**src/rtl/clk2phase_monitor_if.sv**
```systemverilog
`timescale 1ns/1ps
`default_nettype none
// +--------------------------------------------------------------------------+
// | Module   : clk2phase_monitor_if                                          |
// | Purpose  : Bundles the phase inputs, error-clear strobe and status       |
// |            outputs of the two-phase clock monitor.                       |
// | Signals  : phi1, phi2     - phase clocks under test (async to master)    |
// |            clr_err        - synchronous clear of the sticky error flags  |
// |            overlap_err, gap_err, width_err, order_err - sticky flags     |
// |            locked         - enough consecutive clean periods seen        |
// |            period_cnt     - clean-period counter (wraps)                 |
// |            last_w1/last_w2- most recent measured high widths             |
// | Modports : master - drives phases/clear, reads status (test harness)     |
// |            slave  - the monitor itself                                   |
// | Revision : 1.0 - initial release                                         |
// +--------------------------------------------------------------------------+
interface clk2phase_monitor_if #(
  parameter int CNT_W = 8
);
  logic             phi1;
  logic             phi2;
  logic             clr_err;
  logic             overlap_err;
  logic             gap_err;
  logic             width_err;
  logic             order_err;
  logic             locked;
  logic [CNT_W-1:0] period_cnt;
  logic [CNT_W-1:0] last_w1;
  logic [CNT_W-1:0] last_w2;

  modport master (
    output phi1, phi2, clr_err,
    input  overlap_err, gap_err, width_err, order_err, locked,
    input  period_cnt, last_w1, last_w2
  );

  modport slave (
    input  phi1, phi2, clr_err,
    output overlap_err, gap_err, width_err, order_err, locked,
    output period_cnt, last_w1, last_w2
  );
endinterface
`default_nettype wire

```
**src/rtl/clk2phase_monitor.sv**
```systemverilog
`timescale 1ns/1ps
`default_nettype none
// +--------------------------------------------------------------------------+
// | Module   : clk2phase_monitor                                             |
// | Purpose  : Oversampling checker for a two-phase non-overlapping clock    |
// |            pair. Checks non-overlap, dead time, phi1->phi2 alternation   |
// |            and high widths; reports sticky flags, lock and period count. |
// | Ports    : master - fast sampling clock (rising edge)                    |
// |            rst    - synchronous active-high reset                        |
// |            bus    - clk2phase_monitor_if.slave (phases, clr_err, status) |
// | Revision : 1.0 - initial release                                         |
// +--------------------------------------------------------------------------+
module clk2phase_monitor #(
  parameter int MIN_HIGH     = 2,
  parameter int MAX_HIGH     = 8,
  parameter int MIN_GAP      = 1,
  parameter int CNT_W        = 8,
  parameter int LOCK_PERIODS = 4
) (
  input  logic               master,
  input  logic               rst,
  clk2phase_monitor_if.slave bus
);

  localparam int LCK_W = $clog2(LOCK_PERIODS + 1);

  localparam logic [CNT_W-1:0] c_min_high = CNT_W'(MIN_HIGH);
  localparam logic [CNT_W-1:0] c_max_high = CNT_W'(MAX_HIGH);
  localparam logic [CNT_W-1:0] c_min_gap  = CNT_W'(MIN_GAP);
  localparam logic [CNT_W-1:0] c_cnt_one  = CNT_W'(1);
  localparam logic [CNT_W-1:0] c_cnt_max  = {CNT_W{1'b1}};
  localparam logic [LCK_W-1:0] c_lock     = LCK_W'(LOCK_PERIODS);

  typedef enum logic [2:0] {
    IDLE = 3'd0,
    P1H  = 3'd1,
    G12  = 3'd2,
    P2H  = 3'd3,
    G21  = 3'd4
  } state_t;

  // Synchronizers: meta*_q is the first flop, s*_q the usable sample,
  // p*_q the previous sample used for edge detection.
  logic meta1_q, meta2_q;
  logic s1_q, s2_q;
  logic p1_q, p2_q;

  state_t           state_q, state_d;
  logic [CNT_W-1:0] hi_cnt_q, hi_cnt_d;
  logic [CNT_W-1:0] gap_cnt_q, gap_cnt_d;
  logic [CNT_W-1:0] last_w1_q, last_w1_d;
  logic [CNT_W-1:0] last_w2_q, last_w2_d;
  logic [CNT_W-1:0] period_cnt_q, period_cnt_d;
  logic [LCK_W-1:0] lock_cnt_q, lock_cnt_d;
  logic             locked_q, locked_d;
  logic             dirty_q, dirty_d;
  logic             ovl_q, ovl_d;
  logic             gap_q, gap_d;
  logic             wid_q, wid_d;
  logic             ord_q, ord_d;

  logic             rise1, rise2;
  logic [CNT_W-1:0] hi_inc, gap_inc;
  logic             ev_ovl, ev_gap, ev_wid, ev_ord, ev_any;
  logic             period_done;

  assign rise1   = s1_q & ~p1_q;
  assign rise2   = s2_q & ~p2_q;
  assign hi_inc  = (hi_cnt_q  == c_cnt_max) ? hi_cnt_q  : hi_cnt_q  + 1'b1;
  assign gap_inc = (gap_cnt_q == c_cnt_max) ? gap_cnt_q : gap_cnt_q + 1'b1;

  // Phase-tracking FSM and width/gap measurement.
  always_comb begin
    state_d     = state_q;
    hi_cnt_d    = hi_cnt_q;
    gap_cnt_d   = gap_cnt_q;
    last_w1_d   = last_w1_q;
    last_w2_d   = last_w2_q;
    // Both phases high is an overlap and also a zero dead time.
    ev_ovl      = s1_q & s2_q;
    ev_gap      = s1_q & s2_q;
    ev_wid      = 1'b0;
    ev_ord      = 1'b0;
    period_done = 1'b0;

    case (state_q)
      IDLE: begin
        // A lone phi2 rise is ignored until phi1 starts a measurement.
        if (rise1) begin
          state_d  = P1H;
          hi_cnt_d = c_cnt_one;
        end
      end

      P1H: begin
        if (!s1_q) begin
          last_w1_d = hi_cnt_q;
          if ((hi_cnt_q < c_min_high) || (hi_cnt_q > c_max_high)) begin
            ev_wid = 1'b1;
          end
          // phi2 already high when phi1 drops: no dead time at all, hand
          // over straight to phi2's high state starting from this sample.
          if (s2_q) begin
            ev_gap   = 1'b1;
            state_d  = P2H;
            hi_cnt_d = c_cnt_one;
          end else begin
            state_d   = G12;
            gap_cnt_d = c_cnt_one;
          end
        end else begin
          hi_cnt_d = hi_inc;
          // Over-long pulses are flagged while still high.
          if (hi_inc > c_max_high) begin
            ev_wid = 1'b1;
          end
        end
      end

      G12: begin
        if (rise2) begin
          if (gap_cnt_q < c_min_gap) begin
            ev_gap = 1'b1;
          end
          state_d  = P2H;
          hi_cnt_d = c_cnt_one;
        end else if (rise1) begin
          ev_ord   = 1'b1;
          state_d  = P1H;
          hi_cnt_d = c_cnt_one;
        end else begin
          gap_cnt_d = gap_inc;
        end
      end

      P2H: begin
        if (!s2_q) begin
          last_w2_d = hi_cnt_q;
          if ((hi_cnt_q < c_min_high) || (hi_cnt_q > c_max_high)) begin
            ev_wid = 1'b1;
          end
          if (s1_q) begin
            ev_gap   = 1'b1;
            state_d  = P1H;
            hi_cnt_d = c_cnt_one;
          end else begin
            state_d   = G21;
            gap_cnt_d = c_cnt_one;
          end
        end else begin
          hi_cnt_d = hi_inc;
          if (hi_inc > c_max_high) begin
            ev_wid = 1'b1;
          end
        end
      end

      G21: begin
        if (rise1) begin
          if (gap_cnt_q < c_min_gap) begin
            ev_gap = 1'b1;
          end
          period_done = 1'b1;
          state_d     = P1H;
          hi_cnt_d    = c_cnt_one;
        end else if (rise2) begin
          ev_ord   = 1'b1;
          state_d  = P2H;
          hi_cnt_d = c_cnt_one;
        end else begin
          gap_cnt_d = gap_inc;
        end
      end

      default: begin
        state_d = IDLE;
      end
    endcase
  end

  assign ev_any = ev_ovl | ev_gap | ev_wid | ev_ord;

  // Sticky flags, period accounting and lock tracking.
  always_comb begin
    // A new event in the clearing cycle keeps its flag set.
    ovl_d        = (ovl_q & ~bus.clr_err) | ev_ovl;
    gap_d        = (gap_q & ~bus.clr_err) | ev_gap;
    wid_d        = (wid_q & ~bus.clr_err) | ev_wid;
    ord_d        = (ord_q & ~bus.clr_err) | ev_ord;
    period_cnt_d = period_cnt_q;
    lock_cnt_d   = lock_cnt_q;
    locked_d     = locked_q;
    dirty_d      = dirty_q;

    if (ev_any) begin
      dirty_d    = 1'b1;
      lock_cnt_d = '0;
      locked_d   = 1'b0;
    end

    // dirty_q marks an error since the last completion; an error in the
    // completing cycle itself also spoils the period.
    if (period_done) begin
      if (!ev_any && !dirty_q) begin
        period_cnt_d = period_cnt_q + 1'b1;
        if (lock_cnt_q < c_lock) begin
          lock_cnt_d = lock_cnt_q + 1'b1;
        end
        if (lock_cnt_d == c_lock) begin
          locked_d = 1'b1;
        end
      end
      dirty_d = 1'b0;
    end
  end

  always_ff @(posedge master) begin
    if (rst) begin
      meta1_q      <= 1'b0;
      meta2_q      <= 1'b0;
      s1_q         <= 1'b0;
      s2_q         <= 1'b0;
      p1_q         <= 1'b0;
      p2_q         <= 1'b0;
      state_q      <= IDLE;
      hi_cnt_q     <= '0;
      gap_cnt_q    <= '0;
      last_w1_q    <= '0;
      last_w2_q    <= '0;
      period_cnt_q <= '0;
      lock_cnt_q   <= '0;
      locked_q     <= 1'b0;
      dirty_q      <= 1'b0;
      ovl_q        <= 1'b0;
      gap_q        <= 1'b0;
      wid_q        <= 1'b0;
      ord_q        <= 1'b0;
    end else begin
      meta1_q      <= bus.phi1;
      meta2_q      <= bus.phi2;
      s1_q         <= meta1_q;
      s2_q         <= meta2_q;
      p1_q         <= s1_q;
      p2_q         <= s2_q;
      state_q      <= state_d;
      hi_cnt_q     <= hi_cnt_d;
      gap_cnt_q    <= gap_cnt_d;
      last_w1_q    <= last_w1_d;
      last_w2_q    <= last_w2_d;
      period_cnt_q <= period_cnt_d;
      lock_cnt_q   <= lock_cnt_d;
      locked_q     <= locked_d;
      dirty_q      <= dirty_d;
      ovl_q        <= ovl_d;
      gap_q        <= gap_d;
      wid_q        <= wid_d;
      ord_q        <= ord_d;
    end
  end

  assign bus.overlap_err = ovl_q;
  assign bus.gap_err     = gap_q;
  assign bus.width_err   = wid_q;
  assign bus.order_err   = ord_q;
  assign bus.locked      = locked_q;
  assign bus.period_cnt  = period_cnt_q;
  assign bus.last_w1     = last_w1_q;
  assign bus.last_w2     = last_w2_q;

endmodule
`default_nettype wire
```
**src/flat_wrapper.sv**
```systemverilog
// flat-port wrapper written by rule: the top's interface ports become plain ports
module clk2phase_monitor_flat 
#(
  parameter int MIN_HIGH     = 2,
  parameter int MAX_HIGH     = 8,
  parameter int MIN_GAP      = 1,
  parameter int CNT_W        = 8,
  parameter int LOCK_PERIODS = 4
)
  (master, rst, bus_phi1, bus_phi2, bus_clr_err, bus_overlap_err, bus_gap_err, bus_width_err, bus_order_err, bus_locked, bus_period_cnt, bus_last_w1, bus_last_w2);
  clk2phase_monitor_if #(.CNT_W(CNT_W)) bus_i ();
  input  logic master;
  input  logic rst;
  input wire logic [$bits(bus_i.phi1)-1:0] bus_phi1;
  input wire logic [$bits(bus_i.phi2)-1:0] bus_phi2;
  input wire logic [$bits(bus_i.clr_err)-1:0] bus_clr_err;
  output wire logic [$bits(bus_i.overlap_err)-1:0] bus_overlap_err;
  output wire logic [$bits(bus_i.gap_err)-1:0] bus_gap_err;
  output wire logic [$bits(bus_i.width_err)-1:0] bus_width_err;
  output wire logic [$bits(bus_i.order_err)-1:0] bus_order_err;
  output wire logic [$bits(bus_i.locked)-1:0] bus_locked;
  output wire logic [$bits(bus_i.period_cnt)-1:0] bus_period_cnt;
  output wire logic [$bits(bus_i.last_w1)-1:0] bus_last_w1;
  output wire logic [$bits(bus_i.last_w2)-1:0] bus_last_w2;
  assign bus_i.phi1 = bus_phi1;
  assign bus_i.phi2 = bus_phi2;
  assign bus_i.clr_err = bus_clr_err;
  assign bus_overlap_err = bus_i.overlap_err;
  assign bus_gap_err = bus_i.gap_err;
  assign bus_width_err = bus_i.width_err;
  assign bus_order_err = bus_i.order_err;
  assign bus_locked = bus_i.locked;
  assign bus_period_cnt = bus_i.period_cnt;
  assign bus_last_w1 = bus_i.last_w1;
  assign bus_last_w2 = bus_i.last_w2;
  clk2phase_monitor #(.MIN_HIGH(MIN_HIGH), .MAX_HIGH(MAX_HIGH), .MIN_GAP(MIN_GAP), .CNT_W(CNT_W), .LOCK_PERIODS(LOCK_PERIODS)) u_core (.master(master), .rst(rst), .bus(bus_i));
endmodule
```
**config.mk**
```make
export PLATFORM = asap7
export DESIGN_NAME = clk2phase_monitor_flat
export DESIGN_NICKNAME = d
export VERILOG_FILES = /design/src/rtl/clk2phase_monitor_if.sv /design/src/rtl/clk2phase_monitor.sv /design/src/flat_wrapper.sv
export SDC_FILE = /design/constraint.sdc
export NUM_CORES = 1
export LEC_CHECK = 0
export BUFFER_PORTS_ARGS = -buffer_cell BUFx3_ASAP7_75t_R
export CAP_MARGIN = 15
export CORE_ASPECT_RATIO = 1.25
export CORE_MARGIN = 0.75
export CORE_UTILIZATION = 59
export CORNER = TC
export DETAILED_ROUTE_END_ITERATION = 7
export GPL_TIMING_DRIVEN = 1
export PLACE_DENSITY = 0.81
export SLEW_MARGIN = 20
export SYNTH_ARGS = -nofsm -noshare
export SYNTH_HDL_FRONTEND = slang
export SYNTH_SLANG_ARGS = --single-unit
```
**constraint.sdc**
```tcl
# times in ps, capacitances in fF
create_clock -name master -period 400 [get_ports master]
set_clock_uncertainty 20 [all_clocks]
set_input_delay 80 -clock master [delete_from_list [all_inputs] [get_ports master]]
set_output_delay 80 -clock master [all_outputs]
set_load 2 [all_outputs]
```
==> impl_results.md <==
* Status: completed
* Post-route cell area at 48.89 um2
* Final max-slew violation count at 0
* Worst path bufs/invs at 1
* Row count at 35
* Max incr delay on CP at 84 ps
* Path category of the worst min-delay check: in2reg
* GPL Wtd Cong at 0.5309
* Post-Layout Cell Count at 451
* Clock transition at path regs at 32 ps
* Initial core utilization at 59.92%
* Syn-to-layout area delta at 13.39%
* CP Launch Point: u_core.state_q[2]$_SDFFE_PP0P_
* Fin. Hold Viols at 0
* DR DRC count at 0
* Worst Tran Pin Value at 130.3 ps
* Width of the die at 9.145 um
* Setup_tns at 0 ps
* Global Route Usage Sum at 9.132%
* Minimum clock period at 343.2 ps
* Total congestion overflow at 0
* Max Clk Rate at 2.914 GHz
* CTS tree: built
* Synth unique cells at 31
* Syn nets at 354
* Critical path type: reg2reg
* Number of global-route vias before repair at 2830
* Vert. Die Dim at 11.06 um
* Post-CTS Setup Inserts at 0
* Post-Syn Area at 43.11 um2
* PortBufs at 33
* FF-to-FF End: u_core.bus.period_cnt[6]$_SDFFE_PP0P_
* Utilization after layout at 67.94%
* Vias at 3023
* Crit end category: register
* Detail Placement HPWL at 531.7 um
* Final period util at 85.80%
* H-tree depth at 3
* Dpl ws at 60.84 ps
* Largest net degree at the start of global routing at 25
* Worst path slowest cell: DFFHQNx1
* MaxCap Viol Count at 0
* I/O Pins at 34
* 1st-iter DRT viols at 83
* Share of cells above drive strength 1 at 31.23%
* Routed wl M3 at 379 um
* Final ANT Viol Nets at 0
* Drt pass-1 iters at 4
* Synthesized area per cell at 0.1235 um2
* Final worst setup slack at 56.80 ps
* Critical path, cell by cell: INVx1 > AND5x2 > AND2x4 > NAND2x1 > OR5x1 > NAND2x1 > AND3x1
* Crit path capture: u_core.bus.period_cnt[6]$_SDFFE_PP0P_
* RSZ-0062 raised after global routing: no
* Synthesized flop and latch total at 58
* Worst path required time at 431 ps
* Path depth of the worst reg2reg path at 7
* Dpl cells at 435
* Worst flop-to-flop path startpoint: u_core.state_q[2]$_SDFFE_PP0P_
* CP dominant cell by count: NAND2x1
* Worst setup SP type: register
* Clock Latency Late Sink at 63 ps
* Pleak at 49.11 nW
* Routed M4 length at 51 um
* Fillers at 390
* Pwr Total at 370.2 uW
* ANT cells at 0
* Slew headroom at 59.29%
* Path length in cells of the critical path at 7
* Post-CTS sizing at 0
* Synth area leaders: DFFHQNx1, NAND2x1, OA211x2
* Final hold slack at 8.651 ps
* Placed Area at 46.77 um2
* Hold buffer count at CTS at 0
* Core Area at 71.95 um2
* Num CTS Buffers at 9
* Die area at 101.1 um2
* Synth Instances at 349
* CTS root buf: BUFx2
* Crit path max fanout at 10
* Clock buffer depth at 2
* DR vias/cell at 6.703
* WL final at 722 um
* Post-synth top area cell: DFFHQNx1
* Drt wl/cell at 1.601 um
* First-pass GRT wire length at 1.215 mm
* Yosys top cell area share at 39.23%
* Power density cells at 7574 mW/mm2
* Sequential area share after synthesis at 39.23%
* Setup violators final at 0
* CTS sink cnt at 58
* Nets at 381
* R2r setup slk at 57 ps
* Yosys warns at 1
* CP top delay family: simple AND/OR/NAND/NOR gates
* Wire length on M2 at 262 um
* Peak VDD IR at 2.454 mV
* Critical path arrival at 374 ps
-- cell families after synthesis --
logic type / synth area share [%]
AND/OR/NAND/NOR: 27.66
AO/OA/AOI/OAI: 21.75
buffers and inverters: 9.469
flip-flops: 39.23
XOR/XNOR: 1.894
-- layer usage --
layer  track usage (%)  part of all wire (%)
M6                   0                     0
M3               19.32                    52
M5               4.401                   4.0
M4               2.575                   7.1
M7                   0                     0
M2               18.18                    36
-- placed cells by master, fill, tap and decap left out, types with 3 or more instances in the layout --
master and n:
AND2x2 14, AND3x1 20, AND4x1 4, AO21x1 19, AO32x1 3, AOI211x1 4
AOI21x1 9, AOI22x1 4, BUFx2 10, BUFx3 37, DFFHQNx1 58, INVx1 53
NAND2x1 40, NOR2x1 12, OA211x2 23, OA21x2 13, OAI21x1 5, OR2x2 8
OR3x1 15, OR4x1 3, OR5x1 6, XNOR2x2 3
-- how the worst min path moves through the flow --
stage               cells after the start                       from                   endpoint
global route                            2                   bus_phi1  u_core.meta1_q$_SDFF_PP0_
floorplan                               1  u_core.meta1_q$_SDFF_PP0_     u_core.s1_q$_SDFF_PP0_
detailed placement                      1  u_core.meta2_q$_SDFF_PP0_     u_core.s2_q$_SDFF_PP0_
finish                                  2                   bus_phi1  u_core.meta1_q$_SDFF_PP0_
CTS                                     2                   bus_phi1  u_core.meta1_q$_SDFF_PP0_
global placement                        1  u_core.meta2_q$_SDFF_PP0_     u_core.s2_q$_SDFF_PP0_
-- worst register-to-register path, stage delays in order (launching register included) --
cell	delay, ps
DFFHQNx1	84
INVx1	37
AND5x2	51
AND2x4	27
NAND2x1	19
OR5x1	55
NAND2x1	14
AND3x1	26
-- final cells by class --
class | instances | area [um2] | area share (%)
Multi-Input combinational cell | 216 | 22.12 | 45.24
Clock inverter | 1 | 0.07290 | 0.1491
Tap cell | 70 | 2.041 | 4.175
Timing Repair Buffer | 38 | 3.383 | 6.919
Sequential cell | 58 | 16.91 | 34.60
Clock buffer | 15 | 2.041 | 4.175
Inverter | 53 | 2.318 | 4.742
-- power by group --
| part | switching, mW | internal, mW | total (mW) |
|---|---|---|---|
| combinational | 0.0179 | 0.0150 | 0.0329 |
| clock | 0.0642 | 0.0947 | 0.159 |
| sequential | 0.00314 | 0.175 | 0.178 |
| total | 0.0853 | 0.285 | 0.370 |
-- synthesized netlist by cell type, drive strengths merged --
| library cell | count |
|---|---|
| AO32 | 3 |
| NAND3 | 1 |
| NAND2 | 40 |
| AO221 | 1 |
| OAI22 | 2 |
| OAI21 | 5 |
| AND3 | 20 |
| AND5 | 3 |
| AOI21 | 9 |
| OR4 | 3 |
| INV | 53 |
| AO21 | 19 |
| OR2 | 8 |
| XOR2 | 1 |
| OA21 | 13 |
| BUF | 22 |
| AOI211 | 4 |
| AOI22 | 4 |
| OR3 | 15 |
| DFFHQN | 58 |
| OA211 | 23 |
| OR5 | 6 |
| AND4 | 4 |
| AND2 | 16 |
| XNOR2 | 4 |
| NOR2 | 12 |
-- state kept, by name, summed over array words and instances, names as in the netlist, 3 cells and up --
name	cells
u_core.bus.last_w1	8
u_core.bus.last_w2	8
u_core.bus.period_cnt	8
u_core.gap_cnt_q	8
u_core.hi_cnt_q	8
u_core.lock_cnt_q	3
u_core.state_q	3
Power figures use the tool's default switching activity.
